===== src/rtl/mdr_pkg.sv =====
// Shared types and constants for the Mini SRC memory data register
// and its memory handshake controller.
package mdr_pkg;

    typedef enum logic [1:0] {
        IDLE,
        RD,
        WR
    } state_t;

    typedef enum logic [1:0] {
        SZ_BYTE = 2'b00,
        SZ_HALF = 2'b01,
        SZ_WORD = 2'b10
    } size_t;

    localparam int DEFAULT_TIMEOUT = 15;

endpackage


===== src/rtl/mdr_extend.sv =====
// Sign/zero extension of a lane-0 aligned byte or halfword to the full data width.
// Purely combinational so the future load unit can reuse it.
module mdr_extend
    import mdr_pkg::*;
#(
    parameter int DATA_WIDTH = 32
) (
    input  logic [DATA_WIDTH-1:0] data,
    input  logic [1:0]            size,
    input  logic                  signExt,
    output logic [DATA_WIDTH-1:0] extData
);

    // Bits above the selected lane are filled with either the lane's MSB or zero.
    always_comb begin
        extData = data;
        case (size)
            SZ_BYTE: begin
                for (int i = 8; i < DATA_WIDTH; i++) begin
                    extData[i] = signExt & data[7];
                end
            end
            SZ_HALF: begin
                for (int i = 16; i < DATA_WIDTH; i++) begin
                    extData[i] = signExt & data[15];
                end
            end
            default: extData = data;
        endcase
    end

endmodule


===== src/rtl/mdr_mem_ctrl.sv =====
// Memory data register with a request/acknowledge memory port controller:
// sized reads with extension, writes of the MDR value, and a sticky timeout error.
module mdr_mem_ctrl
    import mdr_pkg::*;
#(
    parameter int                    DATA_WIDTH = 32,
    parameter int                    TIMEOUT    = DEFAULT_TIMEOUT,
    parameter logic [DATA_WIDTH-1:0] INIT       = '0
) (
    input  logic                    Clock,
    input  logic                    Clear,
    input  logic                    MDRin,
    input  logic [DATA_WIDTH-1:0]   BusMuxOut,
    input  logic                    Read,
    input  logic                    Write,
    input  logic [1:0]              Size,
    input  logic                    Signed,
    output logic [DATA_WIDTH-1:0]   BusMuxIn,
    output logic                    mem_req,
    output logic                    mem_we,
    output logic [DATA_WIDTH/8-1:0] mem_be,
    output logic [DATA_WIDTH-1:0]   mem_wdata,
    input  logic [DATA_WIDTH-1:0]   mem_rdata,
    input  logic                    mem_ack,
    output logic                    Busy,
    output logic                    Done,
    output logic                    Err
);

    localparam int BE_W = DATA_WIDTH / 8;
    localparam int CNT_W = (TIMEOUT < 1) ? 1 : $clog2(TIMEOUT + 1);
    localparam logic [CNT_W-1:0] CNT_LAST = (TIMEOUT < 1) ? '0 : CNT_W'(TIMEOUT - 1);

    state_t                  state, stateNext;
    logic [DATA_WIDTH-1:0]   mdr, mdrNext;
    logic                    reqNext, weNext, busyNext, doneNext, errNext;
    logic [BE_W-1:0]         beNext;
    logic [CNT_W-1:0]        count, countNext;
    logic [1:0]              sizeLatched, sizeNext;
    logic                    signedLatched, signedNext;
    logic [DATA_WIDTH-1:0]   readExtended;

    mdr_extend #(
        .DATA_WIDTH (DATA_WIDTH)
    ) extendUnit (
        .data    (mem_rdata),
        .size    (sizeLatched),
        .signExt (signedLatched),
        .extData (readExtended)
    );

    always_ff @(posedge Clock) begin
        if (Clear) begin
            state         <= IDLE;
            mdr           <= INIT;
            mem_req       <= 1'b0;
            mem_we        <= 1'b0;
            mem_be        <= '0;
            Busy          <= 1'b0;
            Done          <= 1'b0;
            Err           <= 1'b0;
            count         <= '0;
            sizeLatched   <= SZ_WORD;
            signedLatched <= 1'b0;
        end else begin
            state         <= stateNext;
            mdr           <= mdrNext;
            mem_req       <= reqNext;
            mem_we        <= weNext;
            mem_be        <= beNext;
            Busy          <= busyNext;
            Done          <= doneNext;
            Err           <= errNext;
            count         <= countNext;
            sizeLatched   <= sizeNext;
            signedLatched <= signedNext;
        end
    end

    // Read has priority over Write and over MDRin; an ack arriving on the
    // expiry cycle still completes the transaction successfully.
    always_comb begin
        stateNext  = state;
        mdrNext    = mdr;
        reqNext    = mem_req;
        weNext     = mem_we;
        beNext     = mem_be;
        busyNext   = Busy;
        doneNext   = 1'b0;
        errNext    = Err;
        countNext  = count;
        sizeNext   = sizeLatched;
        signedNext = signedLatched;

        case (state)
            IDLE: begin
                if (Read || Write) begin
                    stateNext  = Read ? RD : WR;
                    weNext     = !Read;
                    reqNext    = 1'b1;
                    busyNext   = 1'b1;
                    errNext    = 1'b0;
                    countNext  = '0;
                    sizeNext   = Size;
                    signedNext = Signed;
                    case (Size)
                        SZ_BYTE: beNext = BE_W'(1);
                        SZ_HALF: beNext = BE_W'(3);
                        default: beNext = '1;
                    endcase
                end else if (MDRin) begin
                    mdrNext = BusMuxOut;
                end
            end
            RD, WR: begin
                if (mem_ack) begin
                    if (state == RD) begin
                        mdrNext = readExtended;
                    end
                    stateNext = IDLE;
                    reqNext   = 1'b0;
                    weNext    = 1'b0;
                    beNext    = '0;
                    busyNext  = 1'b0;
                    doneNext  = 1'b1;
                end else if ((TIMEOUT > 0) && (count == CNT_LAST)) begin
                    stateNext = IDLE;
                    reqNext   = 1'b0;
                    weNext    = 1'b0;
                    beNext    = '0;
                    busyNext  = 1'b0;
                    doneNext  = 1'b1;
                    errNext   = 1'b1;
                end else begin
                    countNext = count + CNT_W'(1);
                end
            end
            default: stateNext = IDLE;
        endcase
    end

    assign BusMuxIn  = mdr;
    assign mem_wdata = mdr;

endmodule

===== config.mk =====
export PLATFORM = ihp-sg13g2
export DESIGN_NAME = mdr_mem_ctrl
export DESIGN_NICKNAME = d
export VERILOG_FILES = /design/src/rtl/mdr_pkg.sv /design/src/rtl/mdr_extend.sv /design/src/rtl/mdr_mem_ctrl.sv
export SDC_FILE = /design/constraint.sdc
export NUM_CORES = 1
export LEC_CHECK = 0
export ABC_AREA = 1
export BUFFER_PORTS_ARGS = -buffer_cell sg13g2_buf_2
export CAP_MARGIN = 20
export CORE_MARGIN = 24
export CORE_UTILIZATION = 40
export CTS_CLUSTER_SIZE = 5
export DETAILED_ROUTE_END_ITERATION = 8
export HOLD_SLACK_MARGIN = 0.08
export PLACE_DENSITY = 0.75
export SLEW_MARGIN = 5
export SYNTH_ARGS = -nofsm -noshare
export SYNTH_HDL_FRONTEND = slang
export SYNTH_HIERARCHICAL = 1
export SYNTH_SLANG_ARGS = --single-unit

===== constraint.sdc =====
create_clock -name Clock -period 1.2 [get_ports Clock]
set_input_delay 0.12 -clock Clock [delete_from_list [all_inputs] [get_ports Clock]]
set_output_delay 0.12 -clock Clock [all_outputs]
set_load 0.05 [all_outputs]

==> results of run 1 <==
[worst register-to-register path: stages, from the launching register on]
cell and delay [ns]:
dfrbpq_2 0.20, nor2_2 0.11, inv_2 0.05, nand2_1 0.08
nor2_1 0.06, nor3_2 0.09, buf_8 0.11, buf_8 0.09
buf_4 0.12, nand2_2 0.05, nand2_2 0.04, nor2_2 0.03
[metrics by stage]
| step | cell area, um^2 | cells | setup WS, ns | hold WS (ns) |
|---|---|---|---|---|
| 3_3_place_gp | 7276 | 610 | 0.06271 | 0.2798 |
| 2_1_floorplan | 6218 | 494 | 0.2413 | 0.2189 |
| 3_5_place_dp | 7276 | 610 | 0.03483 | 0.2890 |
| 5_1_grt | 7483 | 624 | 0.0001901 | 0.08855 |
| 6_report | 7483 | 624 | 0.07608 | 0.1062 |
| 4_1_cts | 7444 | 622 | 0.02776 | 0.09142 |
[layer usage]
layer   routed length, um  vias to the layer above  global-route usage, %
Metal5                  0                        -                      0
Metal4                170                        0                      0
Metal3               6323                       38                  10.96
Metal2               7340                     1285                  15.45
Metal1                  -                     1683                      -
[kinds of logic (layout without fill, tap and decap cells)]
family	count (synthesis)	count (layout)	synth area share, %
flip-flops	47	47	39.13
AND/OR/NAND/NOR	272	272	40.98
other	1	47	0.1233
AO/OA/AOI/OAI	48	48	7.493
buffers and inverters	80	210	12.27
[power by group]
| part | internal [mW] | switching (mW) | total (mW) |
|---|---|---|---|
| sequential | 2.29 | 0.0696 | 2.36 |
| clock | 0.278 | 0.335 | 0.614 |
| combinational | 0.442 | 0.839 | 1.28 |
| total | 3.01 | 1.24 | 4.26 |
[worst paths after layout]
kind                          from                        to  slack [ns]  cells past startpoint
max reg2reg  state[0]$_SDFFE_PP0P_  BusMuxIn[0]$_SDFFE_PP0P_        0.08                     11
max          state[0]$_SDFFE_PP0P_  BusMuxIn[0]$_SDFFE_PP0P_        0.08                     11
min reg2reg       Err$_SDFFE_PP0P_          Err$_SDFFE_PP0P_        0.30                      2
min                           Read     state[0]$_SDFFE_PP0P_        0.11                      3
[repair_timing]
item / in CTS / in global routing
hold buffers: 2 / 0
setup endpoints to repair: 0 / 31
resized for setup: 0 / 10
hold endpoints to repair: 2 / 0
setup buffers: 0 / 2
[area by class of cell]
class                   count  area [um^2]
repair buffers            186         1765
clock inverters             1        5.443
flip-flops and latches     47         2306
multi-input cells         320         2856
inverters                  14        78.02
fillers                   878         6692
tie cells                  47        341.1
clock buffers               9        130.6
[flip-flops by register name, summed over array words and instances (netlist names)]
| signal | flops |
|---|---|
| BusMuxIn | 32 |
| Done | 1 |
| Err | 1 |
| mem_we | 1 |
| count | 4 |
| signedLatched | 1 |
| mem_be | 3 |
| state | 2 |
| sizeLatched | 2 |
[cell usage in the layout, fill, tap and decap left out]
cell / instances
buf_2: 157
nand2_1: 81
nand2_2: 59
nor2_1: 52
tiehi: 47
dfrbpq_1: 45
a21oi_1: 41
nor2b_1: 33
nor2_2: 31
buf_1: 19
inv_1: 14
buf_4: 11
o21ai_1: 6
nand3_1: 6
buf_8: 6
nor3_1: 4
nand2b_2: 2
dlygate4sd3_1: 2
dfrbpq_2: 2
inv_2: 1
nor3_2: 1
a21oi_2: 1
nand3b_1: 1
nand2b_1: 1
nor2b_2: 1
==> impl_summary.md, run 1 <==
Status
The run finished with clean final reports.

Clock tree
The TritonCTS clock tree is built. For the worst-skew pair, the clock arrives at the later sink with an insertion delay of about 0.23 ns. Buffers inserted during clock tree synthesis total 9.

The number of sinks handled by clock tree synthesis is 47. The maximum buffer depth of the clock tree is 2. The master cell of the clock root buffer is buf_4. The level count of the clock H-tree is 3.

After clock tree synthesis, the clock-pin slew on the worst setup and hold paths is 0.05 ns.

STA
The worst max-slew margin expressed relative to the limit is 91.27%. Setup repair after global routing left no endpoint under its margin. The sum of negative setup slack is 0 ns. The worst path uses 93.66% of the clock period. The minimum clock period is roughly 1.1 ns. The measured slew at the worst slew-check pin is 0.2189 ns.

The total setup violations reported at the end of the flow is 0. The max-slew violation count is 0. The final count of hold timing violations is 0. The number of max-fanout violations in the final report was 0. The clock skew after layout is 0.006115 ns. For this run, the top clock speed supported by timing is 889.7 MHz.

Final layout
The share of post-route cells with drive strength above 1 is 43.59%. The total inserted antenna cells is 0. The net count of the finished layout is around 700. Cells fill a little over half of the core in the end. The area growth from synthesis to final layout is 27.17%.

Detailed routing
The total number of vias is 3006. Summed over all layers, the routed wires come to 13.83 mm. In the routed layout, each cell is associated on average with a via count of 4.817.

The routed wire length per instance is 22.17 um. The number of DRC markers in iteration 0 is ~140. The number of detailed-routing iterations run before antenna repair is 4. The number of design rule violations left after detail routing is 0.

The detail route stage leaves a number of antenna-violating nets equal to 0.

Floorplanning
Once the floorplan was initialized, standard cells occupied 41.51% of the core. In this run the core area contains 31 standard-cell rows. In this run the horizontal extent of the chip is 169.3 um.

The area of the core region is 14170 um^2. The die covers 28660 um^2. The die is 169.3 um tall. The number of I/O pins is around 150.

The flow inserted 0 tap cells.

Placed design
The routability congestion estimate from global placement is 0.5754. The final HPWL from detailed placement is 11.80 mm. Port buffering added 145 buffers.

Yosys
The fraction of the yosys area taken by sequential cells is between 30% and 40%. The most frequently used flop master after synthesis is dfrbpq_1. Ranked by instance count, the synthesized netlist is headed by 81 x nand2_1, 59 x nand2_2, 53 x nor2_1, 48 x buf_1, 47 x dfrbpq_1.

During synthesis, Yosys emitted a total of 4 warnings. Summed over its instances, the top area cell type makes up between 30% and 40% of the synthesized netlist area. The post-synthesis register bit count is 47. Synthesis instantiated 23 different standard cells from the library. The number of instances in the synthesized netlist is 448. A synthesized cell averages 13.13 um^2.

After synthesis, the cell types taking the most area are dfrbpq_1 39%, nand2_2 11%, nand2_1 10%. The most common cell in the synthesized netlist is nand2_1. Summing every instance area after synthesis gives 5884 um^2. The library cell occupying the most area in the post-synthesis netlist is dfrbpq_1.

Critical path
Walking the worst path, the cells encountered are nor2_2 -> inv_2 -> nand2_1 -> nor2_1 -> nor3_2 -> buf_8 -> buf_8 -> buf_4 -> nand2_2 -> nand2_2 -> nor2_2. The stage delay of the slowest cell on the critical path is approximately 0.20 ns. The worst setup path is launched from a flip-flop.

The required time at the endpoint of the critical path is 1.32 ns. The arrival time of data at the critical path endpoint is 1.24 ns. The slowest stage cell on the critical path is dfrbpq_2. The sum of buffers and inverters on the critical path is 4. The largest delay contributor family on the critical path is simple AND/OR/NAND/NOR gates. The largest fanout on the critical path is 8. The class of the most critical setup path is reg -> reg. The type of destination of the critical path is a flip-flop.

Pwr
For this design the ratio of total power to cell area is around 570 nW/um^2. The leakage power of the design is 452.8 nW. IR analysis of the VDD net gives a maximum drop of 9.227 mV.

The design draws between 4 and 5 mW.

GRT
The wire length of the first global-routing pass is 21.01 mm. The via count of the first global-routing pass was 3133. Entering global routing, the biggest net connects 9 pins. Global routing finished with a remaining overflow of 0. The number of antenna violations at the first check in global routing came to 0. Global routing used 6.487% of the available tracks.

Job
The tool flagged a number of max-cap violations equal to 0.

Hold path
The worst hold path class is in -> reg.
Note: power is estimated with default switching activity, not from simulation.
==> run 2, diff against run 1 <==
SETUP_SLACK_MARGIN = 0.3   (was unset)
==> run 2 against run 1 <==
Effect of this change: combinational power is 22% higher; wire length increased by 13%; non-clock buffer count increased by 30; die area unchanged; first-iteration DRC count rose by 23%; critical path depth is 1 higher; setup slack gained 0.0054 ns; sequential power about the same; global-route usage rose by 0.58 points; clock skew grew 0.0031 ns; largest cell class unchanged; highest routed layer unchanged.
==> impl_summary.md, run 2 (synthesis gave the netlist of run 1 again) <==
Clock tree
The number of sinks handled by clock tree synthesis is 47 (unchanged). The tree is rooted in a buf_4. The clock-pin transition on the worst setup and hold timing paths is 0.04 ns (about the same). The clock latency of the later-clocked register in the worst-skew pair came to 0.24 ns (about the same). The maximum buffer depth of the clock tree is 2 (unchanged). The number of buffers inserted during clock tree synthesis came to 9 (unchanged). The level count of the clock H-tree is 3 (unchanged).

TritonCTS built the clock tree.

Pwr
The total power divided by cell area came to 546.2 nW/um^2 (-3.9%). The leakage power of the design came to 422.1 nW (-6.8%). The clock network fraction of total power is 15.5% (+1.1 points). The internal power component was 3.259 mW (+8.3%). The combinational share of power is 33.7% (+3.6 points).

The switching power of the nets is 1.379 mW (+11%). The portion of total power attributed to sequential cells came to 50.9% (-4.6 points). The total power is 4.638 mW (+9.0%). The switching share of total power is 29.72% (+0.48 points).

The largest voltage drop on the vdd net came to 9.643 mV (+4.5%).

Detailed routing
The routed via count divided by cell count is 4.948 (+2.7%). The number of detailed-routing iterations run before antenna repair is 5 (+1). The remaining antenna violation count is 0 (unchanged). The total Metal3 wirelength after detailed routing is 6.042 mm (-4.4%). The number of DRC markers in iteration 0 is 169 (+23%). The number of design rule violations left after detail routing came to 0 (unchanged). The total number of vias was 3266 (+8.6%). The routed wire length per instance is 23.70 um (+6.9%). The overall routed net length came to 15.64 mm (+13%). The detailed-routed wire length on Metal4 is 376 um (+120%).

The routed length on Metal2 was 9.222 mm (+26%).

GRT
The pin count of the biggest net entering global routing came to 9 (unchanged). The Metal4 usage in global routing is 0.1099% (+0.11 points). The global-route Metal3 utilization was 10.20% (-0.76 points). The Metal2 track demand over resource is 18.94% (+3.5 points).

The wire length of the first global-routing pass came to 22.85 mm (+8.8%). The global routing usage summed across all routing layers is 7.062% (+0.58 points). The number of antenna violations at the first check in global routing is 0 (unchanged). After global routing, the most crowded layer is Metal2. The overall overflow remaining after global route is 0 (unchanged).

The via count of the first global-routing pass is 3319 (+5.9%).

STA
The achievable clock frequency is 894.0 MHz (+0.48%). The worst max-slew margin expressed relative to the limit is 90.92% (-0.35 points). The final count of hold timing violations was 0 (unchanged). The minimum clock period was 1.119 ns (-0.005395 ns). The number of max-fanout violations in the final report is 0 (unchanged).

The post-layout worst setup margin is 0.08147 ns (+0.005395 ns). The post-route clock period utilization is 93.21% (-0.45 points). The worst hold margin is 0.09970 ns (-0.006511 ns). The measured slew at the worst slew-check pin is 0.2277 ns (+0.008788 ns). Setup repair after global routing could not meet its margin everywhere. The clock skew after layout is 0.009252 ns (+0.003137 ns). The total setup violations reported at the end of the flow came to 0 (unchanged).

The max-slew violation count is 0 (unchanged).

Critical path
The arrival time of data at the critical path endpoint is 1.22 ns (-0.02 ns). The type of destination of the critical path is a flip-flop. The required time at the endpoint of the critical path came to 1.30 ns (-0.02 ns). The class of the most critical setup path is reg -> reg. The worst register-to-register path begins at state[0]$_SDFFE_PP0P_. Tracing the worst setup path back leads to its startpoint at state[0]$_SDFFE_PP0P_. The largest fanout on the critical path is 3 (-5). The worst setup path is launched from a flip-flop.

Hold path
The launch instance of the worst min-delay path is Size[1]. The worst hold path class is in -> reg.

Floorplanning
The initial standard-cell utilization of the core was 41.51% (unchanged). The area enclosed by the die boundary is 28660 um^2 (unchanged). The die height is 169.3 um (unchanged). The chip width is 169.3 um (unchanged).

The number of tap instances is 0 (unchanged). The number of I/O pins was 146 (unchanged). The count of standard-cell rows came to 31 (unchanged). The area of the core region is 14170 um^2 (unchanged).

Job
The total of max-cap violations was 0 (unchanged).

Final layout
The most common cell after layout, fill and taps aside is buf_2. The post-route cell area is 8491 um^2 (+13%). The area growth from synthesis to final layout is 44.31%.

The final cell count without fillers is 660 (+5.8%). The share of post-route cells with drive strength above 1 is 51.36% (+7.8 points). The number of flip-flops under the largest register name came to 32 (unchanged).

The number of nets in the final layout came to 728 (+4.3%). The number of fillers in the final layout is 780 (-11%). The total inserted antenna cells is 0 (unchanged). The top cell types in the final layout, fill and taps aside, are 160 x buf_2, 75 x nand2_2, 65 x nand2_1, 49 x nor2_1, 47 x tiehi.

Placed design
The final HPWL from detailed placement was 12.17 mm (+3.1%). The placed cell area is 7256 um^2 (-0.27%). The cell total after placement was 614 (+0.66%). The routability congestion estimate from global placement is 0.5571 (-3.2%). The count of port buffers added during placement is 145 (unchanged). The pre-CTS setup slack is -0.1241 ns (-0.1589 ns).

Status
The flow ran to the end, and the final reports show no timing, DRC or antenna violations.
[run 2: changes by cell type in the layout (fill, tap and decap cells not counted), moves of 4 or more]
cell / change
nand2_1: -16
buf_8: +7
buf_16: +11
a21oi_1: -18
nor2b_1: -4
buf_1: +14
nand2_2: +16
nor2b_2: +4
a21oi_2: +18
[run 2: critical path, stage by stage (launching register included)]
cell and delay, ns:
dfrbpq_2 0.21, buf_2 0.08, buf_1 0.06, buf_1 0.06
buf_1 0.06, buf_1 0.06, buf_1 0.06, buf_1 0.06
buf_1 0.07, buf_2 0.07, buf_2 0.08, nand2_2 0.05
a21oi_2 0.07
[run 2: metal layers]
| layer | up-vias | share of wire [%] |
|---|---|---|
| Metal1 | 1756 | - |
| Metal2 | 1447 | 59 |
| Metal3 | 63 | 39 |
| Metal4 | 0 | 2.4 |
| Metal5 | - | 0 |
[run 2: power groups by stage]
stage | clock network, mW | logic [mW] | registers, mW
after floorplan | 0 | 0.782 | 2.56
after global placement | 0 | 1.24 | 2.38
after detailed placement | 0 | 1.26 | 2.39
after CTS | 0.742 | 1.46 | 2.36
after global routing | 0.803 | 1.67 | 2.37
final | 0.718 | 1.56 | 2.36
[run 2: worst paths after layout]
path / end / slack, ns / cells past startpoint
worst max-delay path: state[0]$_SDFFE_PP0P_ / 0.08 / 12
worst min-delay path: mem_be[2]$_SDFFE_PP0P_ / 0.1 / 3
worst max register to register: state[0]$_SDFFE_PP0P_ / 0.08 / 12
worst min register to register: Err$_SDFFE_PP0P_ / 0.30 / 2
[run 2: layout make-up]
| type | instances | area, um^2 | share of cell area, % |
|---|---|---|---|
| clock buffers | 15 | 174.2 | 2.051 |
| clock inverters | 1 | 5.443 | 0.06410 |
| inverters | 14 | 87.09 | 1.026 |
| multi-input cells | 320 | 3045 | 35.85 |
| flip-flops and latches | 47 | 2308 | 27.18 |
| tie cells | 47 | 341.1 | 4.017 |
| repair buffers | 216 | 2531 | 29.81 |
[run 2: repair_timing]
action | CTS | global route
gates resized for setup | 78 | 44
pin swaps | 16 | 11
setup buffers | 23 | 4
hold endpoints to repair | 2 | 1
setup endpoints to repair | 44 | 46
hold buffers | 2 | 1
[run 2: stage by stage]
stage	util, %	setup TNS, ns
after floorplan	-	0
after global placement	51.14	0
after detailed placement	51.19	-0.6676
after CTS	57.53	0
after global routing	59.91	0
final	59.91	0
==> run 3, diff against run 2 <==
CELL_PAD_IN_SITES_DETAIL_PLACEMENT = 1   (was unset)
CELL_PAD_IN_SITES_GLOBAL_PLACEMENT = 1   (was unset)
CORE_UTILIZATION = 38   (was 40)
PLACE_DENSITY = 0.89   (was 0.75)
SYNTH_HIERARCHICAL = unset   (was 1)
clock period = 1.1 ns   (was 1.2 ns; I/O delays follow)
==> run 3 against run 2 <==
Effect of this change: worst hold slack got worse by 0.0055 ns; non-clock buffer count fell by 12; critical path type unchanged; setup slack got worse by 0.046 ns; final area fell by 2.4%; largest power group unchanged; final cell count fell by 6.2%.
==> impl_summary.md, run 3 <==
Status
The flow ran to the end, and the final reports show no timing, DRC or antenna violations.

Final layout
In the layout the commonest cells are 153 x buf_2, 56 x nand2_2, 47 x tiehi, 41 x dfrbpq_1, 37 x nor2_2. The area growth from synthesis to final layout is 36.68%. The final cell count without fillers came to 619 (-6.2%). The footprint of the multi-input gates is 3083 um^2 (+1.3%). The share of post-route cells with drive strength above 1 is 58.48% (+7.1 points). The total inserted antenna cells is 0 (unchanged). The number of nets in the final layout is 687 (-5.6%). The number of flip-flops under the largest register name is 32 (unchanged). The utilization after layout is 54.28% (-5.6 points). The most common cell after layout, fill and taps aside is buf_2. The number of fillers in the final layout is 1110 (+42%). The area used by sequential logic in the layout is 2313 um^2 (+0.24%).

Floorplanning
The area enclosed by the die boundary is 30390 um^2 (+6.0%). The area of the core region is 15270 um^2 (+7.7%). The number of tap instances is 0 (unchanged). The die height is 174.3 um (+3.0%). The chip width is 174.3 um (+3.0%). The initial standard-cell utilization of the core came to 39.71% (-1.8 points). The number of I/O pins is 146 (unchanged). The count of standard-cell rows is 32 (+3.2%).

Clock tree
The level count of the clock H-tree is 3 (unchanged). The master cell of the clock root buffer is buf_4. The maximum buffer depth of the clock tree is 2 (unchanged). The clock latency of the later-clocked register in the worst-skew pair is 0.24 ns (about the same). The number of buffers inserted during clock tree synthesis is 9 (unchanged). The clock-pin transition on the worst setup and hold timing paths is 0.05 ns (about the same). The number of sinks handled by clock tree synthesis was 47 (unchanged). The TritonCTS clock tree is built.

Detailed routing
The number of detailed-routing iterations run before antenna repair came to 4 (-1). The number of DRC markers in iteration 0 is 121 (-28%). The routed via count divided by cell count was 5.003 (+1.1%). The remaining antenna violation count is 0 (unchanged).

The total number of vias is 3097 (-5.2%). The overall routed net length is 17.01 mm (+8.7%). The routed wire length per instance came to 27.48 um (+16%). The number of design rule violations left after detail routing is 0 (unchanged).

STA
The max-slew violation count is 0 (unchanged). The minimum clock period is 1.065 ns (-0.05373 ns). The achievable clock frequency is 939.1 MHz (+5.0%). The total setup violations reported at the end of the flow is 0 (unchanged).

The worst max-slew margin expressed relative to the limit is 91.54% (+0.62 points). Setup repair after global routing could not meet its margin everywhere. The sum of negative setup slack is 0 ns (unchanged). The post-layout worst setup margin is 0.03520 ns (-0.04627 ns).

The post-route clock period utilization is 96.80% (+3.6 points). The measured slew at the worst slew-check pin was 0.2122 ns (-0.01550 ns). The final count of hold timing violations is 0 (unchanged). The clock skew after layout is 0.005237 ns (-0.004015 ns). The number of max-fanout violations in the final report came to 0 (unchanged).

Yosys
The fraction of synthesized cell area taken by the top area cell type is 37.97% (-1.2 points). The most frequently used cell type in the post-synthesis netlist is nand2_1. The distinct cell type count after synthesis came to 21 (-8.7%).

The xor and xnor area share after synthesis is 0% (unchanged). By count the netlist is led by 50 x nand2_1, 47 x dfrbpq_1, 41 x a21oi_1, 41 x nand2_2, 37 x buf_1. The number of instances in the synthesized netlist was 409 (-8.7%).

The largest family of logic cells by synthesized area is simple AND/OR/NAND/NOR gates. The total number of yosys warnings is 1 (-3). The post-synthesis share of cell area spent on and, or, nand and nor gates is 35.88% (-5.1 points).

The average cell area after synthesis is 14.83 um^2 (+13%). The post-synthesis register bit count is 47 (unchanged). The fraction of the yosys area taken by sequential cells came to 37.97% (-1.2 points). The most frequently used flop master after synthesis is dfrbpq_1. The library cell occupying the most area in the post-synthesis netlist is dfrbpq_1. The cell area after synthesis is 6064 um^2 (+3.1%). By area the synthesized netlist is led by dfrbpq_1 38%, nand2_2 7.4%, nand2b_2 7.2%.

The compound-gate portion of the synthesized area was 11.97% (+4.5 points). The fraction of synthesized area in multiplexers is 0% (unchanged).

GRT
The overall overflow remaining after global route is 0 (unchanged). The number of antenna violations at the first check in global routing was 0 (unchanged). The wire length of the first global-routing pass was 25.05 mm (+9.6%). The via count of the first global-routing pass is 3403 (+2.5%). The global routing usage summed across all routing layers is 7.276% (+0.21 points). The pin count of the biggest net entering global routing came to 9 (unchanged).

Critical path
The startpoint of the lowest-slack register-to-register path is state[0]$_SDFFE_PP0P_. The largest fanout on the critical path is 8 (+5). The worst setup path is captured at a flip-flop.

The required time at the endpoint of the critical path is 1.22 ns (-0.08 ns). The worst reg-to-reg path cell count is 10 (-2). The worst setup path is of the reg -> reg kind.

The arrival time of data at the critical path endpoint is 1.18 ns (-0.04 ns). The critical path startpoint category is a flip-flop. The setup slack on the worst flop-to-flop path is 0.04 ns (-0.05 ns). The endpoint identified for the worst register-to-register timing path is BusMuxIn[18]$_SDFFE_PP0P_.

Placed design
The count of port buffers added during placement came to 145 (unchanged). The routability congestion estimate from global placement is 0.5818 (+4.4%). The pre-CTS setup slack is 0.01820 ns (+0.1423 ns). The final HPWL from detailed placement came to 13.41 mm (+10%). The cell total after placement is 583 (-5.0%).

Job
The total of max-cap violations is 0 (unchanged).

Hold path
The worst hold path terminates at sizeLatched[0]$_SDFFE_PP0P_. The launch instance of the worst min-delay path is Size[0]. The number of stages on the worst hold path is 3 (unchanged). The worst hold path class is in -> reg.

Pwr
The total power divided by cell area is 695.7 nW/um^2 (+27%). The total power is 5.766 mW (+24%). The leakage power of the design is 432.8 nW (+2.5%). The largest voltage drop on the vdd net is 11.68 mV (+21%).
==> run 3: cell count changes in the layout (fill, tap and decap cells not counted), sizes merged, moves of 2 or more <==
cell / previous run / this run
nor2b: 34 / 19
a21oi: 42 / 61
nand3: 6 / 4
buf: 228 / 216
nor3: 5 / 2
nand2: 140 / 91
nor2: 83 / 44
nand2b: 3 / 62
==> run 3: stage by stage <==
stage	hold WS, ns	instance area [um^2]
after global placement	0.2849	7347
after detailed placement	0.2867	7347
after CTS	0.08634	8031
after floorplan	0.2093	6407
final	0.09421	8288
after global routing	0.08549	8288
==> run 3: worst max path at each step <==
stage	startpoint	to	slack [ns]
CTS	state[0]$_SDFFE_PP0P_	BusMuxIn[18]$_SDFFE_PP0P_	0.05
finish	state[0]$_SDFFE_PP0P_	BusMuxIn[18]$_SDFFE_PP0P_	0.04
detailed placement	state[0]$_SDFFE_PP0P_	BusMuxIn[3]$_SDFFE_PP0P_	0.02
global placement	state[1]$_SDFFE_PP0P_	BusMuxIn[1]$_SDFFE_PP0P_	0.07
global route	state[0]$_SDFFE_PP0P_	count[1]$_SDFFE_PP0P_	-0.06
floorplan	state[1]$_SDFFE_PP0P_	BusMuxIn[10]$_SDFFE_PP0P_	0.15
==> run 3: cells by family (layout without fill, tap and decap cells) <==
group	after synthesis	count (layout)
AND/OR/NAND/NOR	222	222
buffers and inverters	71	235
AO/OA/AOI/OAI	68	68
flip-flops	47	47
other	1	47
==> run 3: worst max-delay path, cell delays in order, from the launching register on <==
cell and delay [ns]:
dfrbpq_2 0.22, inv_4 0.04, nand2_2 0.06, nand2_2 0.06, nor2_2 0.05, nand2b_2 0.16, buf_8 0.13, buf_16 0.08
nand2b_1 0.04, nand2_1 0.05, nor2_1 0.07
==> run 3: per-layer routing <==
layer | wire length, um | track usage [%] | vias to the layer above
Metal1 | - | - | 1653
Metal2 | 9996 | 19.50 | 1401
Metal3 | 6774 | 10.53 | 43
Metal4 | 237 | 0.1017 | 0
Metal5 | 0 | 0 | -
==> run 3: cell type report <==
cell class,instances,area share (%)
Multi-Input combinational cell,290,37.19
Sequential cell,47,27.91
Timing Repair Buffer,204,27.15
Tie cell,47,4.116
Clock buffer,15,2.102
Inverter,15,1.467
Clock inverter,1,0.06567
==> run 3: timing repair <==
action	4_1_cts	5_1_grt
pin swaps	10	7
cloned	0	0
setup endpoints to repair	46	48
endpoints found under the hold margin	5	1
setup buffers	14	3
resized for setup	58	44
hold buffers	2	1
==> run 3: where the power goes <==
| part | switching [mW] | internal (mW) |
|---|---|---|
| clock network | 0.421 | 0.365 |
| registers | 0.106 | 2.57 |
| logic | 1.38 | 0.922 |
| total | 1.90 | 3.86 |
